File: config.mk
export PLATFORM = ihp-sg13g2
export DESIGN_NAME = inst_fetch_buf
export DESIGN_NICKNAME = d
export VERILOG_FILES = /design/src/rtl/riscv_pkg.sv /design/src/rtl/inst_fetch_buf.sv
export SDC_FILE = /design/constraint.sdc
export NUM_CORES = 1
export LEC_CHECK = 0
export BUFFER_PORTS_ARGS = -buffer_cell sg13g2_buf_2
export CORE_ASPECT_RATIO = 0.75
export CORE_MARGIN = 25
export CORE_UTILIZATION = 46
export DETAILED_ROUTE_END_ITERATION = 16
export PLACE_DENSITY = 0.77
export SYNTH_ARGS = -nofsm -noshare
export SYNTH_HDL_FRONTEND = slang
export SYNTH_SLANG_ARGS = --single-unit
File: constraint.sdc
create_clock -name clk_i -period 1.5 [get_ports clk_i]
set_clock_uncertainty 0.15 [all_clocks]
set_input_delay 0.225 -clock clk_i [delete_from_list [all_inputs] [get_ports clk_i]]
set_output_delay 0.225 -clock clk_i [all_outputs]
set_load 0.01 [all_outputs]
File: src/rtl/riscv_pkg.sv
// Shared core types and constants: IF->ID buffer entry layout, reset PC and canonical NOP.
// Pure declarations, no latency; no flow control of its own.
// Consumers import riscv_pkg::* and size ports from the IFB_* widths.
package riscv_pkg;

  localparam int IFB_DATA_W = 32;
  localparam int IFB_ADDR_W = 32;
  localparam int IFB_INT_W  = 8;

  localparam logic [IFB_ADDR_W-1:0] IFB_RESET_ADDR = 32'h0000_0000;
  // addi x0, x0, 0
  localparam logic [IFB_DATA_W-1:0] IFB_INST_NOP   = 32'h0000_0013;

  typedef struct packed {
    logic [IFB_DATA_W-1:0] inst;
    logic [IFB_ADDR_W-1:0] addr;
    logic [IFB_INT_W-1:0]  int_flag;
  } ifb_entry_t;

endpackage

File: src/rtl/inst_fetch_buf.sv
// IF->ID instruction FIFO holding {inst, word-aligned PC, interrupt flags}; flush empties it.
// Latency 1 cycle push->out_valid_o; 0 cycles when IFB_BYPASS_EN is defined and the buffer is empty.
// Backpressure: in_ready_o drops at full (even if popping); hold_i keeps the head entry in place.
module inst_fetch_buf #(
  parameter int                         DATA_W     = riscv_pkg::IFB_DATA_W,
  parameter int                         ADDR_W     = riscv_pkg::IFB_ADDR_W,
  parameter int                         INT_W      = riscv_pkg::IFB_INT_W,
  parameter int                         DEPTH      = 4,
  parameter logic [ADDR_W-1:0]          RESET_ADDR = riscv_pkg::IFB_RESET_ADDR,
  parameter logic [DATA_W-1:0]          INST_NOP   = riscv_pkg::IFB_INST_NOP,
  localparam int                        CNT_W      = $clog2(DEPTH + 1)
) (
  input  logic              clk_i,
  input  logic              rst_n_i,
  input  logic              flush_i,
  input  logic              hold_i,
  input  logic              in_valid_i,
  output logic              in_ready_o,
  input  logic [DATA_W-1:0] inst_i,
  input  logic [ADDR_W-1:0] inst_addr_i,
  input  logic [INT_W-1:0]  interrupt_flag_i,
  output logic              out_valid_o,
  output logic [DATA_W-1:0] inst_o,
  output logic [ADDR_W-1:0] inst_addr_o,
  output logic [INT_W-1:0]  interrupt_flag_o,
  output logic [CNT_W-1:0]  count_o
);
  import riscv_pkg::*;

  localparam int               PTR_W    = $clog2(DEPTH);
  localparam logic [CNT_W-1:0] FULL_CNT = CNT_W'(DEPTH);

  ifb_entry_t       mem_q [DEPTH];
  logic [PTR_W-1:0] rd_ptr_q, rd_ptr_d;
  logic [PTR_W-1:0] wr_ptr_q, wr_ptr_d;
  logic [CNT_W-1:0] count_q, count_d;

  ifb_entry_t in_entry;
  ifb_entry_t head_entry;
  logic       empty;
  logic       push;
  logic       pop;
  logic       bypass_vld;
  logic       bypass_take;

  always_comb begin
    in_entry.inst     = inst_i;
    in_entry.addr     = inst_addr_i & ~ADDR_W'(3);
    in_entry.int_flag = interrupt_flag_i;
  end

  assign empty      = (count_q == '0);
  assign in_ready_o = (count_q != FULL_CNT);

`ifdef IFB_BYPASS_EN
  // An empty buffer forwards the fetch beat straight to decode; it is only
  // stored when decode is holding and cannot take it this cycle.
  assign bypass_vld  = empty & in_valid_i & ~flush_i;
  assign bypass_take = bypass_vld & ~hold_i;
`else
  assign bypass_vld  = 1'b0;
  assign bypass_take = 1'b0;
`endif

  assign push = in_valid_i & in_ready_o & ~flush_i & ~bypass_take;
  assign pop  = ~empty & ~hold_i & ~flush_i;

  always_comb begin
    rd_ptr_d = rd_ptr_q;
    wr_ptr_d = wr_ptr_q;
    count_d  = count_q;
    if (flush_i) begin
      rd_ptr_d = '0;
      wr_ptr_d = '0;
      count_d  = '0;
    end else begin
      if (push) wr_ptr_d = wr_ptr_q + PTR_W'(1);
      if (pop)  rd_ptr_d = rd_ptr_q + PTR_W'(1);
      case ({push, pop})
        2'b10:   count_d = count_q + CNT_W'(1);
        2'b01:   count_d = count_q - CNT_W'(1);
        default: count_d = count_q;
      endcase
    end
  end

  always_ff @(posedge clk_i) begin
    if (!rst_n_i) begin
      rd_ptr_q <= '0;
      wr_ptr_q <= '0;
      count_q  <= '0;
    end else begin
      rd_ptr_q <= rd_ptr_d;
      wr_ptr_q <= wr_ptr_d;
      count_q  <= count_d;
    end
  end

  // Storage needs no reset: an entry is never read before it has been written.
  always_ff @(posedge clk_i) begin
    if (rst_n_i && push) begin
      mem_q[wr_ptr_q] <= in_entry;
    end
  end

  always_comb begin
    head_entry.inst     = INST_NOP;
    head_entry.addr     = RESET_ADDR;
    head_entry.int_flag = '0;
    out_valid_o         = 1'b0;
    if (!empty) begin
      head_entry  = mem_q[rd_ptr_q];
      out_valid_o = 1'b1;
    end else if (bypass_vld) begin
      head_entry  = in_entry;
      out_valid_o = 1'b1;
    end
  end

  assign inst_o           = head_entry.inst;
  assign inst_addr_o      = head_entry.addr;
  assign interrupt_flag_o = head_entry.int_flag;
  assign count_o          = count_q;

endmodule

* After elaboration in Yosys (flattened, before gate mapping) *
Memories as Yosys holds them, arrays and structs flattened. A register that Yosys moved wholly into a read port is not among the register bits.
Index checks and enable logic that the tools add are counted.

operators by class
  $mul = 0
  shifts and indexed selects = 0
  bitwise gates (word level) = 8
  add/sub/neg operators = 4
  reductions and logical operators = 4
  muxes and demuxes = 7
  eq/ne operators = 3
  $lt $le $gt $ge = 0
  div/mod/pow operators = 0

operators by type and width
  cell                                                                 count
  72-bit two-way mux                                                   1
  3-bit one-hot mux with 2 select lines                                1
  2-bit by 1-bit adder with 2-bit output (second input constant)       2
  1-bit AND                                                            4
  2-bit two-way mux                                                    2
  1-bit inverter                                                       4
  3-bit by 1-bit adder with 3-bit output (second input constant)       1
  3-bit logical NOT                                                    1
  1-bit two-way mux                                                    3
  3-bit != test (second input constant)                                1
  3-bit by 1-bit subtractor with 3-bit output (second input constant)  1
  2-bit by 1-bit == test with 1-bit output (second input constant)     1
  2-bit == test (second input constant)                                1
  2-bit nonzero test                                                   1
  2-bit OR reduction                                                   1
  1-bit logical AND                                                    1

storage, ports and cells
  flip-flop bits (word level) = 7
  memory bits (writable) = 280
  memories kept = 1
  memory bits (read-only) = 0
  logic and storage cells = 30
  latch bits = 0
  bits of input ports = 77

memories
  memory  depth  bits a word  read ports  clocked after Yosys merged registers in  write ports  RTL line              RTL
  mem_q   4      70           1           1                                        1            inst_fetch_buf.sv:33  ifb_entry_t mem_q [DEPTH];

* Logic depth before layout (Yosys ltp) *
Gate-level depths: netlist (run 1).

  depth in word-level cells = 6
  depth in mapped cells = 7

* Least setup slack after synthesis (run 1) *
OpenSTA, ideal clock, no wires.

  kind = flip-flop to flip-flop
  from = register count_q[2], in the netlist count_o[2]
  to = memory mem_q[3][0] in the netlist's numbering
  data arrival time = 1026 ps
  stages on the path, launching flop included = 8
  clock period less this slack = 1294 ps
  setup slack = 206 ps
  cells stage by stage = dfrbpq_1 buf_16 nor2b_2 a21oi_2 nand4_1 buf_8 buf_16 mux2_1

between the ends
  cells in the longest elaborated chain, start to end = 6

RTL lines
  what                                     RTL line               RTL
  from (decl)                              inst_fetch_buf.sv:36   logic [CNT_W-1:0] count_q, count_d;
  from (signal assigned)                   inst_fetch_buf.sv:95   count_q <= count_d;
  3-bit != test                            inst_fetch_buf.sv:53   assign in_ready_o = (count_q != FULL_CNT);
  1-bit AND (2 in a row)                   inst_fetch_buf.sv:65   assign push = in_valid_i & in_ready_o & ~flush_i & ~bypass_take;
  1-bit logical AND                        inst_fetch_buf.sv:101  if (rst_n_i && push) begin
  1-bit two-way mux                        inst_fetch_buf.sv:101
  1-bit two-way mux (implied by the code)  inst_fetch_buf.sv:102  mem_q[wr_ptr_q] <= in_entry;
  to (decl)                                inst_fetch_buf.sv:33

No other way between the ends.

==> impl_metrics.csv, run 1 <==
group,metric,value,unit
clock_tree,cts-htree-levels,3,
worst_hold_path,worst_hold_path_type,"in2reg",
clock_tree,clock_sinks,289,
floorplanning,start_util,46.8,%
global_route,grt_overflow,0,
run_status,outcome,"finished with violations",
power_and_ir_drop,power_density,619,nW/um2
critical_path,crit_path_end_kind,"output port",
power_and_ir_drop,combPwrFrac,7.7,%
floorplanning,tap_cells,0,
final_layout,mostFrequentLayoutCells,"tiehi, dfrbpq_1, mux2_1, buf_2",
global_route,grt_antenna_before_repair,0,
floorplanning,die_x,316,um
timing,period_share,105,%
routing,first_pass_iters,4,
timing,tightest_slew,0.225,ns
placement,hpwl,32300,um
critical_path,slowest_stage,"dfrbpq_2",
timing,slew_viol_final,0,
clock_tree,clkLatencyLatePin,0.30,ns
power_and_ir_drop,power_frac_clock,33.6,%
clock_tree,cts_buffer_depth,3,
critical_path,crit_required,1.12,ns
global_route,grt_use_total,7.10,%
final_layout,final_common_cell,"tiehi",
placement,numPortBuffers,149,
synth,yosys_register_bits,289,
timing,timing.hold.ws,0.0732,ns
critical_path,crit_type,"reg2out",
synth,synthSimpleGateAreaFrac,3.85,%
critical_path,cp.arrival,1.19,ns
routing,route.detailed.drc,0,
synth,synthMuxAreaShare,31.8,%
final_layout,fin_nets,1513,
routing,wl_per_cell,30.1,um
synth,syn-cell-area,24400,um2
synth,ys_warn_count,1,
timing,worst_slack,-0.0677,ns
final_layout,area_delta_synth_final,30.8,%
synth,synth_compound_area_share,0.371,%
clock_tree,root_buffer,"buf_8",
critical_path,cp_max_fo,7,
final_layout,layout-drive-gt1-share,22.1,%
synth,seq_area_frac_synth,57.9,%
global_route,grt_pass1_wl,65500,um
synth,synth.area.top_cells,"dfrbpq_1, mux2_1, mux4_1",
placement,globalplace.congestion,0.504,
floorplanning,die-area,78900,um2
timing,hold_viol_final,0,
synth,syn_avg_cell_area,29.6,um2
synth,synth_xor_area_share,0.297,%
power_and_ir_drop,power.net_switching,2.97,mW
floorplanning,rows,52,
routing,ant_nets,0,
timing,slew_headroom,91.0,%
final_layout,fin_area,32000,um2
power_and_ir_drop,p_int,16.8,mW
placement,placed_area,27800,um2
worst_hold_path,min_from,"in_valid_i",
timing,fmax,638,MHz
power_and_ir_drop,p_leak,1560,nW
floorplanning,io_pins,154,
critical_path,path_cells,"buf_8 > buf_8 > mux4_1 > nor2b_1 > buf_2",
floorplanning,die_height,250,um
synth,yosysUniqueCellTypes,32,
routing,totalWireLength,43300,um
synth,synth_top_area_cell,"dfrbpq_1",
synth,synth_top_area_share,57.9,%
timing,rsz0062_at_grt,"true",
synth,synth_comb_area_leader,"multiplexers",
timing,drv_fanout,0,
global_route,grt_max_degree,9,
routing,via_count,7719,
critical_path,r2r-start,"count_o[2]",
run,drv_cap,0,
placement,dp_slack,-0.121,ns
clock_tree,cts_made_buffers,46,
routing,first_iter_violations,227,
synth,netlist_instances,827,
clock_tree,cts_tree,"built",
power_and_ir_drop,power.share.switching,15.0,%
floorplanning,coreArea,52200,um2
timing,setup_violations,63,
synth,synth_ff_type,"dfrbpq_1",
run_status,violations,"negative setup slack",
critical_path,cp_common_cell,"buf_8",
power_and_ir_drop,pwr-share-seq,58.7,%
timing,fin_crit,1.57,ns
critical_path,start_kind,"flip-flop",
routing,vias_per_cell,5.36,
clock_tree,path_clk_slew,0.03,ns
power_and_ir_drop,peakVddDrop,6.79,mV
critical_path,crit_path_max_incr_delay,0.25,ns
global_route,grt_pass1_vias,8794,
final_layout,diodes,0,
-- power by group through the flow --
stage	Combinational (mW)	Clock, mW	Sequential (mW)
floorplan	1.03	0	11.6
global route	1.64	6.99	11.7
detailed placement	1.32	0	11.7
global placement	1.30	0	11.7
CTS	1.49	6.70	11.6
finish	1.52	6.65	11.6
-- final cells by class --
class | count | area, um2
clock buffers | 50 | 2070
clock inverters | 1 | 5.44
inverters | 5 | 27.2
repair buffers | 336 | 4650
multi-input cells | 467 | 8930
flip-flops and latches | 289 | 14200
tie cells | 291 | 2110
fillers | 2356 | 20200
-- cell families (layout without fill, tap and decap cells) --
logic type      Yosys count  count (layout)
compound gates            9               9
xor+xnor                  5               5
buf+inv                  69             392
flops                   289             289
mux                     351             351
other cells               2             291
simple gates            102             102
-- state kept, by name, summed over array words and instances, names as in the netlist, named ones only --
register / flops
mem_q: 280
count_o: 3
wr_ptr_q: 2
rd_ptr_q: 2
-- synth_stat cells, drive strengths merged (4+ instances only) --
cell type and count:
xnor2 5, dfrbpq 289, nand3b 4, or2 5, mux4 70, inv 5, nor2b 68, mux2 281
buf 64, nand2b 4, nand2 4, a21oi 6, nor2 7
-- routing by layer --
metal	vias up	wire length, um	GRT usage [%]	part of all wire, %
Metal1	4260	-	-	-
Metal3	25	19900	12.1	46
Metal2	3432	23200	16.7	54
Metal5	-	7	0	0.016
Metal4	2	86	0	0.20
-- stage by stage --
stage	TNS [ns]	std cells	util, %	total power [mW]
final	-2.03	1439	61.3	19.8
after global routing	-7.65	1439	61.3	20.3
after CTS	-4.16	1434	61.0	19.8
after detailed placement	-6.35	1304	53.4	13.0
after global placement	-2.61	1304	53.4	13.0
after floorplan	0	1116	-	12.6
-- path summary, 6_finish.rpt --
path                                     end  slack [ns]  cells after the start
worst min-delay path             wr_ptr_q[0]        0.07                      5
worst max register to register  mem_q[1][24]        0.08                      7
worst max-delay path              inst_o[13]       -0.07                      5
worst min register to register  mem_q[1][48]        0.16                      1
-- critical path: cells and delay by family, from the launching register on --
kind,cells,cell delay [ns]
buffers and inverters,3,0.32
flip-flops,1,0.25
multiplexers,1,0.24
AND/OR/NAND/NOR,1,0.08
-- repair_timing --
item / in CTS / in global routing
hold endpoints to repair: 280 / 0
gates cloned: 0 / 0
pin swaps: 3 / 3
resized for setup: 77 / 16
setup buffers: 9 / 5
hold buffers: 70 / 0
endpoints found under the setup margin: 134 / 90
Power figures use the tool's default switching activity.
==> inputs of run 2 (changes only) <==
Settings changed: MAX_ROUTING_LAYER from default to Metal4.
==> run 2 against run 1 <==
  * The flow still finishes with violations (negative setup slack)
  * Flip-flop and latch count unchanged
  * Hold slack gained 0.0028 ns
  * Sequential share of layout area hardly changed
  * Critical endpoint is now inst_addr_o[7]
  * Wire length about the same
  * Via count increased by 0.25%
  * Cell area hardly changed
  * Sequential power barely moved
  * Highest routed layer is now Metal4
  * Count of clock-buffer cells in the layout unchanged
  * Die area stayed put
  * Combinational power hardly changed
  * Core utilization hardly changed
  * Clock power hardly changed
==> impl_metrics.csv, run 2 (synthesized netlist as in run 1, its figures left out) <==
group,metric,value,unit
floorplanning,coreArea,52200,um2
final_layout,mostFrequentLayoutCells,"tiehi, dfrbpq_1, mux2_1, buf_2",
worst_hold_path,min_from,"in_valid_i",
critical_path,r2r-start,"count_o[2]",
timing,worst_slack,-0.0647,ns
routing,totalWireLength,43300,um
critical_path,crit_required,1.12,ns
final_layout,fin_nets,1513,
floorplanning,io_pins,154,
global_route,grt_pass1_vias,8832,
clock_tree,root_buffer,"buf_8",
timing,slew_viol_final,0,
power_and_ir_drop,combPwrFrac,7.7,%
placement,dpl.cell_count,1304,
power_and_ir_drop,power_frac_clock,33.6,%
routing,routed-wl-metal3,20000,um
final_layout,area_delta_synth_final,30.8,%
clock_tree,cts_tree,"built",
routing,route.detailed.drc,0,
floorplanning,die_height,250,um
floorplanning,rows,52,
critical_path,start_kind,"flip-flop",
final_layout,diodes,0,
critical_path,cp_common_cell,"buf_16",
power_and_ir_drop,power.share.switching,15.0,%
critical_path,r2r_cells,7,
critical_path,cp_max_fo,7,
critical_path,ff2ff_setup_slack,0.07,ns
final_layout,utilization,61.3,%
critical_path,crit_type,"reg2out",
floorplanning,die_x,316,um
routing,metal2_length,23200,um
clock_tree,clock_sinks,289,
run_status,violations,"negative setup slack",
routing,vias_per_cell,5.38,
timing,fin_crit,1.56,ns
routing,wl_metal4,93,um
run,drv_cap,0,
placement,placed_area,27800,um2
power_and_ir_drop,power_density,619,nW/um2
final_layout,layout-drive-gt1-share,22.2,%
final_layout,largest_reg_flops,280,
clock_tree,clkLatencyLatePin,0.30,ns
critical_path,cp.arrival,1.19,ns
timing,setup_violations,61,
final_layout,final_common_cell,"tiehi",
clock_tree,cts-htree-levels,3,
timing,slew_headroom,91.3,%
critical_path,crit_path_end_kind,"output port",
run_status,outcome,"finished with violations",
final_layout,fin_cells,1439,
timing,drv_fanout,0,
critical_path,worstSetupEndpoint,"inst_addr_o[7]",
clock_tree,path_clk_slew,0.03,ns
routing,ant_nets,0,
critical_path,path_cells,"buf_16 > buf_16 > mux4_1 > nor2b_1 > buf_2",
global_route,grt_pass1_wl,65800,um
floorplanning,die-area,78900,um2
final_layout,max_flop_register,"mem_q",
global_route,grt_max_degree,9,
timing,hold_viol_final,0,
final_layout,fin_area,32000,um2
timing,period_share,104,%
power_and_ir_drop,p_int,16.8,mW
placement,dp_slack,-0.121,ns
placement,hpwl,32300,um
critical_path,slowest_stage,"mux4_1",
routing,first_pass_iters,4,
placement,globalplace.congestion,0.623,
timing,timing.hold.ws,0.0760,ns
routing,via_count,7738,
worst_hold_path,worst_hold_path_type,"in2reg",
power_and_ir_drop,peakVddDrop,6.80,mV
global_route,grt_use_total,9.83,%
global_route,grt_overflow,0,
clock_tree,cts_buffer_depth,3,
power_and_ir_drop,p_leak,1560,nW
timing,fmax,639,MHz
routing,first_iter_violations,209,
placement,numPortBuffers,149,
timing,rsz0062_at_grt,"true",
timing,tightest_slew,0.217,ns
routing,wl_per_cell,30.1,um
critical_path,crit_path_max_incr_delay,0.26,ns
floorplanning,tap_cells,0,
power_and_ir_drop,power.net_switching,2.96,mW
clock_tree,cts_made_buffers,46,
floorplanning,start_util,46.8,%
power_and_ir_drop,pwr-share-seq,58.7,%
critical_path,r2r-end,"mem_q[1][24]",
global_route,grt_antenna_before_repair,0,
-- run 2: cell count changes in the layout (fill, tap and decap cells not counted) --
cell     change
nor2b_1      -2
nor2b_2      +2
-- run 2: power by group through the flow --
stage	registers (mW)	logic (mW)	clock network [mW]
2_1_floorplan	11.6	1.03	0
3_3_place_gp	11.7	1.30	0
3_5_place_dp	11.7	1.32	0
4_1_cts	11.6	1.49	6.70
5_1_grt	11.7	1.64	6.99
6_report	11.6	1.52	6.64
-- run 2: worst max-delay path, delay by kind of cell, from the launching register on --
family                 cells  cell delay (ns)
buffers and inverters      3             0.28
flip-flops                 1             0.24
multiplexers               1             0.26
AND/OR/NAND/NOR            1             0.09
-- run 2: routing by layer --
metal   vias to the layer above  share of wire, %  track usage [%]
Metal1                     4259                 -                -
Metal2                     3450                54             16.8
Metal3                       29                46             12.1
Metal4                        0              0.21                0
Metal5                        -                 0                -
-- run 2: cell type report --
cell class / instances / area (um2)
clock inverters: 1 / 5.44
fillers: 2355 / 20200
clock buffers: 50 / 2070
repair buffers: 336 / 4650
multi-input cells: 467 / 8940
flip-flops and latches: 289 / 14200
inverters: 5 / 27.2
tie cells: 291 / 2110
-- run 2: timing repair --
item	CTS	global route
hold buffers	70	0
endpoints found under the hold margin	280	0
cloned	0	0
pin swaps	3	3
setup endpoints to repair	134	90
setup buffers	9	5
gates resized for setup	77	17
-- run 2: worst min path at each step --
| stage | endpoint | slack [ns] | cells past startpoint |
|---|---|---|---|
| 6_report | wr_ptr_q[0] | 0.08 | 5 |
| 5_1_grt | wr_ptr_q[0] | 0.07 | 5 |
| 4_1_cts | wr_ptr_q[0] | 0.05 | 5 |
| 3_5_place_dp | mem_q[1][46] | 0.16 | 1 |
| 3_3_place_gp | flip-flop | 0.16 | 2 |
| 2_1_floorplan | flip-flop | 0.14 | 2 |
-- run 2: metrics by stage --
stage / TNS [ns] / total power [mW]
detailed placement: -6.35 / 13.0
CTS: -4.16 / 19.8
floorplan: 0 / 12.6
global route: -7.71 / 20.3
global placement: -2.61 / 13.0
finish: -1.80 / 19.8
==> inputs of run 3 (changes only) <==
Settings changed: CORE_MARGIN 25 to default.
==> run 3 against run 2 <==
  * The flow still finishes with violations (negative setup slack)
  * Clock power about the same
  * Sequential power hardly changed
  * Critical path depth did not move
  * Setup slack improved by 0.016 ns
  * Sequential share of layout area up 0.15 points
  * Non-clock buffer count rose by 11
  * Wire length shrank 3.4%
  * Final cell count increased by 0.76%
  * Largest power group unchanged
  * Register-to-register slack about the same
  * Combinational power barely moved
  * Total power about the same
==> impl_metrics.csv, run 3 (synthesized netlist as in run 1, its figures left out) <==
group,metric,value,unit
critical_path,crit_type,"reg2out",
power_and_ir_drop,pwr-share-seq,58.8,%
critical_path,crit_path_end_kind,"output port",
routing,first_iter_violations,334,
timing,tightest_slew,0.230,ns
clock_tree,path_clk_slew,0.03,ns
floorplanning,die-area,70700,um2
critical_path,cp.arrival,1.17,ns
timing,rsz0062_at_grt,"true",
timing,fmax,646,MHz
timing,drv_fanout,0,
timing,period_share,103,%
final_layout,mostFrequentLayoutCells,"tiehi, dfrbpq_1, mux2_1, buf_2",
power_and_ir_drop,peakVddDrop,8.71,mV
placement,hpwl,31400,um
routing,first_pass_iters,4,
timing,hold_viol_final,0,
clock_tree,clock_sinks,289,
final_layout,area_delta_synth_final,30.4,%
power_and_ir_drop,combPwrFrac,7.7,%
floorplanning,coreArea,52200,um2
final_layout,largest_reg_flops,280,
floorplanning,rows,52,
clock_tree,clkLatencyLatePin,0.30,ns
power_and_ir_drop,power_density,620,nW/um2
critical_path,start_kind,"flip-flop",
critical_path,cp_max_fo,8,
final_layout,max_flop_register,"mem_q",
placement,numPortBuffers,149,
floorplanning,tap_cells,0,
final_layout,layout-drive-gt1-share,21.8,%
run,drv_cap,0,
routing,metal2_length,22300,um
clock_tree,cts_buffer_depth,3,
final_layout,fillCellCount,2370,
run_status,outcome,"finished with violations",
global_route,grt_antenna_before_repair,0,
global_route,grt_use_total,10.7,%
final_layout,fin_nets,1524,
clock_tree,cts_made_buffers,46,
global_route,grt_overflow,0,
global_route,grt_pass1_vias,8893,
critical_path,ff2ff_setup_slack,0.08,ns
final_layout,final_common_cell,"tiehi",
floorplanning,die_x,301,um
routing,via_count,7735,
routing,ant_nets,0,
routing,totalWireLength,41800,um
clock_tree,root_buffer,"buf_8",
clock_tree,cts_tree,"built",
timing,setup_violations,42,
power_and_ir_drop,p_leak,1560,nW
routing,wl_per_cell,28.8,um
power_and_ir_drop,power.share.switching,14.9,%
clock_tree,cts-htree-levels,3,
worst_hold_path,worst_hold_path_type,"in2reg",
timing,timing.hold.ws,0.0629,ns
floorplanning,start_util,46.8,%
global_route,grt_pass1_wl,64400,um
timing,fin_crit,1.55,ns
placement,globalplace.congestion,0.630,
final_layout,diodes,0,
power_and_ir_drop,p_int,16.8,mW
run_status,violations,"negative setup slack",
routing,routed-wl-metal3,19200,um
power_and_ir_drop,power_frac_clock,33.6,%
timing,worst_slack,-0.0489,ns
routing,wl_metal4,339,um
floorplanning,die_height,235,um
timing,finalSetupTns,-0.611,ns
global_route,grt_max_degree,9,
timing,slew_headroom,90.8,%
timing,slew_viol_final,0,
routing,vias_per_cell,5.33,
floorplanning,io_pins,154,
power_and_ir_drop,power.net_switching,2.95,mW
routing,route.detailed.drc,0,
critical_path,crit_required,1.12,ns
## run 3: cell types whose count changed in the layout (fill, tap and decap cells not counted), sizes merged
cell  previous run  this run
buf            316       327
## run 3: cell type report
| cell class | instances | area, um2 | area share (%) |
|---|---|---|---|
| Clock buffer | 50 | 2070 | 6.50 |
| Clock inverter | 1 | 5.44 | 0.0171 |
| Inverter | 5 | 27.2 | 0.0854 |
| Multi-Input combinational cell | 467 | 8940 | 28.0 |
| Sequential cell | 289 | 14200 | 44.5 |
| Tie cell | 291 | 2110 | 6.63 |
| Timing Repair Buffer | 347 | 4550 | 14.3 |
## run 3: final timing paths
path / endpoint / from / depth (start not counted)
worst max register to register: mem_q[2][50] / count_o[2] / 7
worst min-delay path: rd_ptr_q[1] / hold_i / 4
worst max-delay path: inst_addr_o[9] / flip-flop / 5
worst min register to register: mem_q[0][12] / mem_q[0][12] / 1
## run 3: per-stage QoR
| step | utilization (%) | setup slack (ns) | std cells | total power [mW] | cell area [um2] |
|---|---|---|---|---|---|
| 3_3_place_gp | 53.5 | -0.0131 | 1311 | 13.0 | 27900 |
| 2_1_floorplan | - | 0.206 | 1116 | 12.6 | 26500 |
| 4_1_cts | 60.3 | -0.0935 | 1440 | 19.8 | 31500 |
| 5_1_grt | 61.1 | -0.143 | 1450 | 20.3 | 31900 |
| 3_5_place_dp | 53.5 | -0.0242 | 1311 | 13.0 | 27900 |
| 6_report | 61.1 | -0.0489 | 1450 | 19.8 | 31900 |
## run 3: routing by layer
layer / global-route usage, % / vias to the layer above / part of all wire [%]
Metal1: - / 4280 / -
Metal2: 18.1 / 3405 / 53
Metal3: 13.2 / 50 / 46
Metal4: 0.0786 / 0 / 0.81
Metal5: - / - / 0
## run 3: critical path, stage by stage, from the launching register on
cell and delay, ns:
dfrbpq_2 0.20, buf_8 0.12, buf_16 0.11, mux4_1 0.25, nor2b_2 0.10, buf_2 0.09
## run 3: what timing repair did
item / in CTS / in global routing
hold endpoints to repair: 280 / 0
pin swaps: 0 / 1
setup buffers: 9 / 10
hold buffers: 70 / 0
setup endpoints to repair: 79 / 130
resized for setup: 35 / 41
## run 3: power by group through the flow
stage          registers [mW]  clock network, mW  logic [mW]
2_1_floorplan            11.6                  0        1.03
3_3_place_gp             11.7                  0        1.31
3_5_place_dp             11.7                  0        1.34
4_1_cts                  11.6               6.72        1.48
5_1_grt                  11.7               6.99        1.63
6_report                 11.6               6.63        1.52
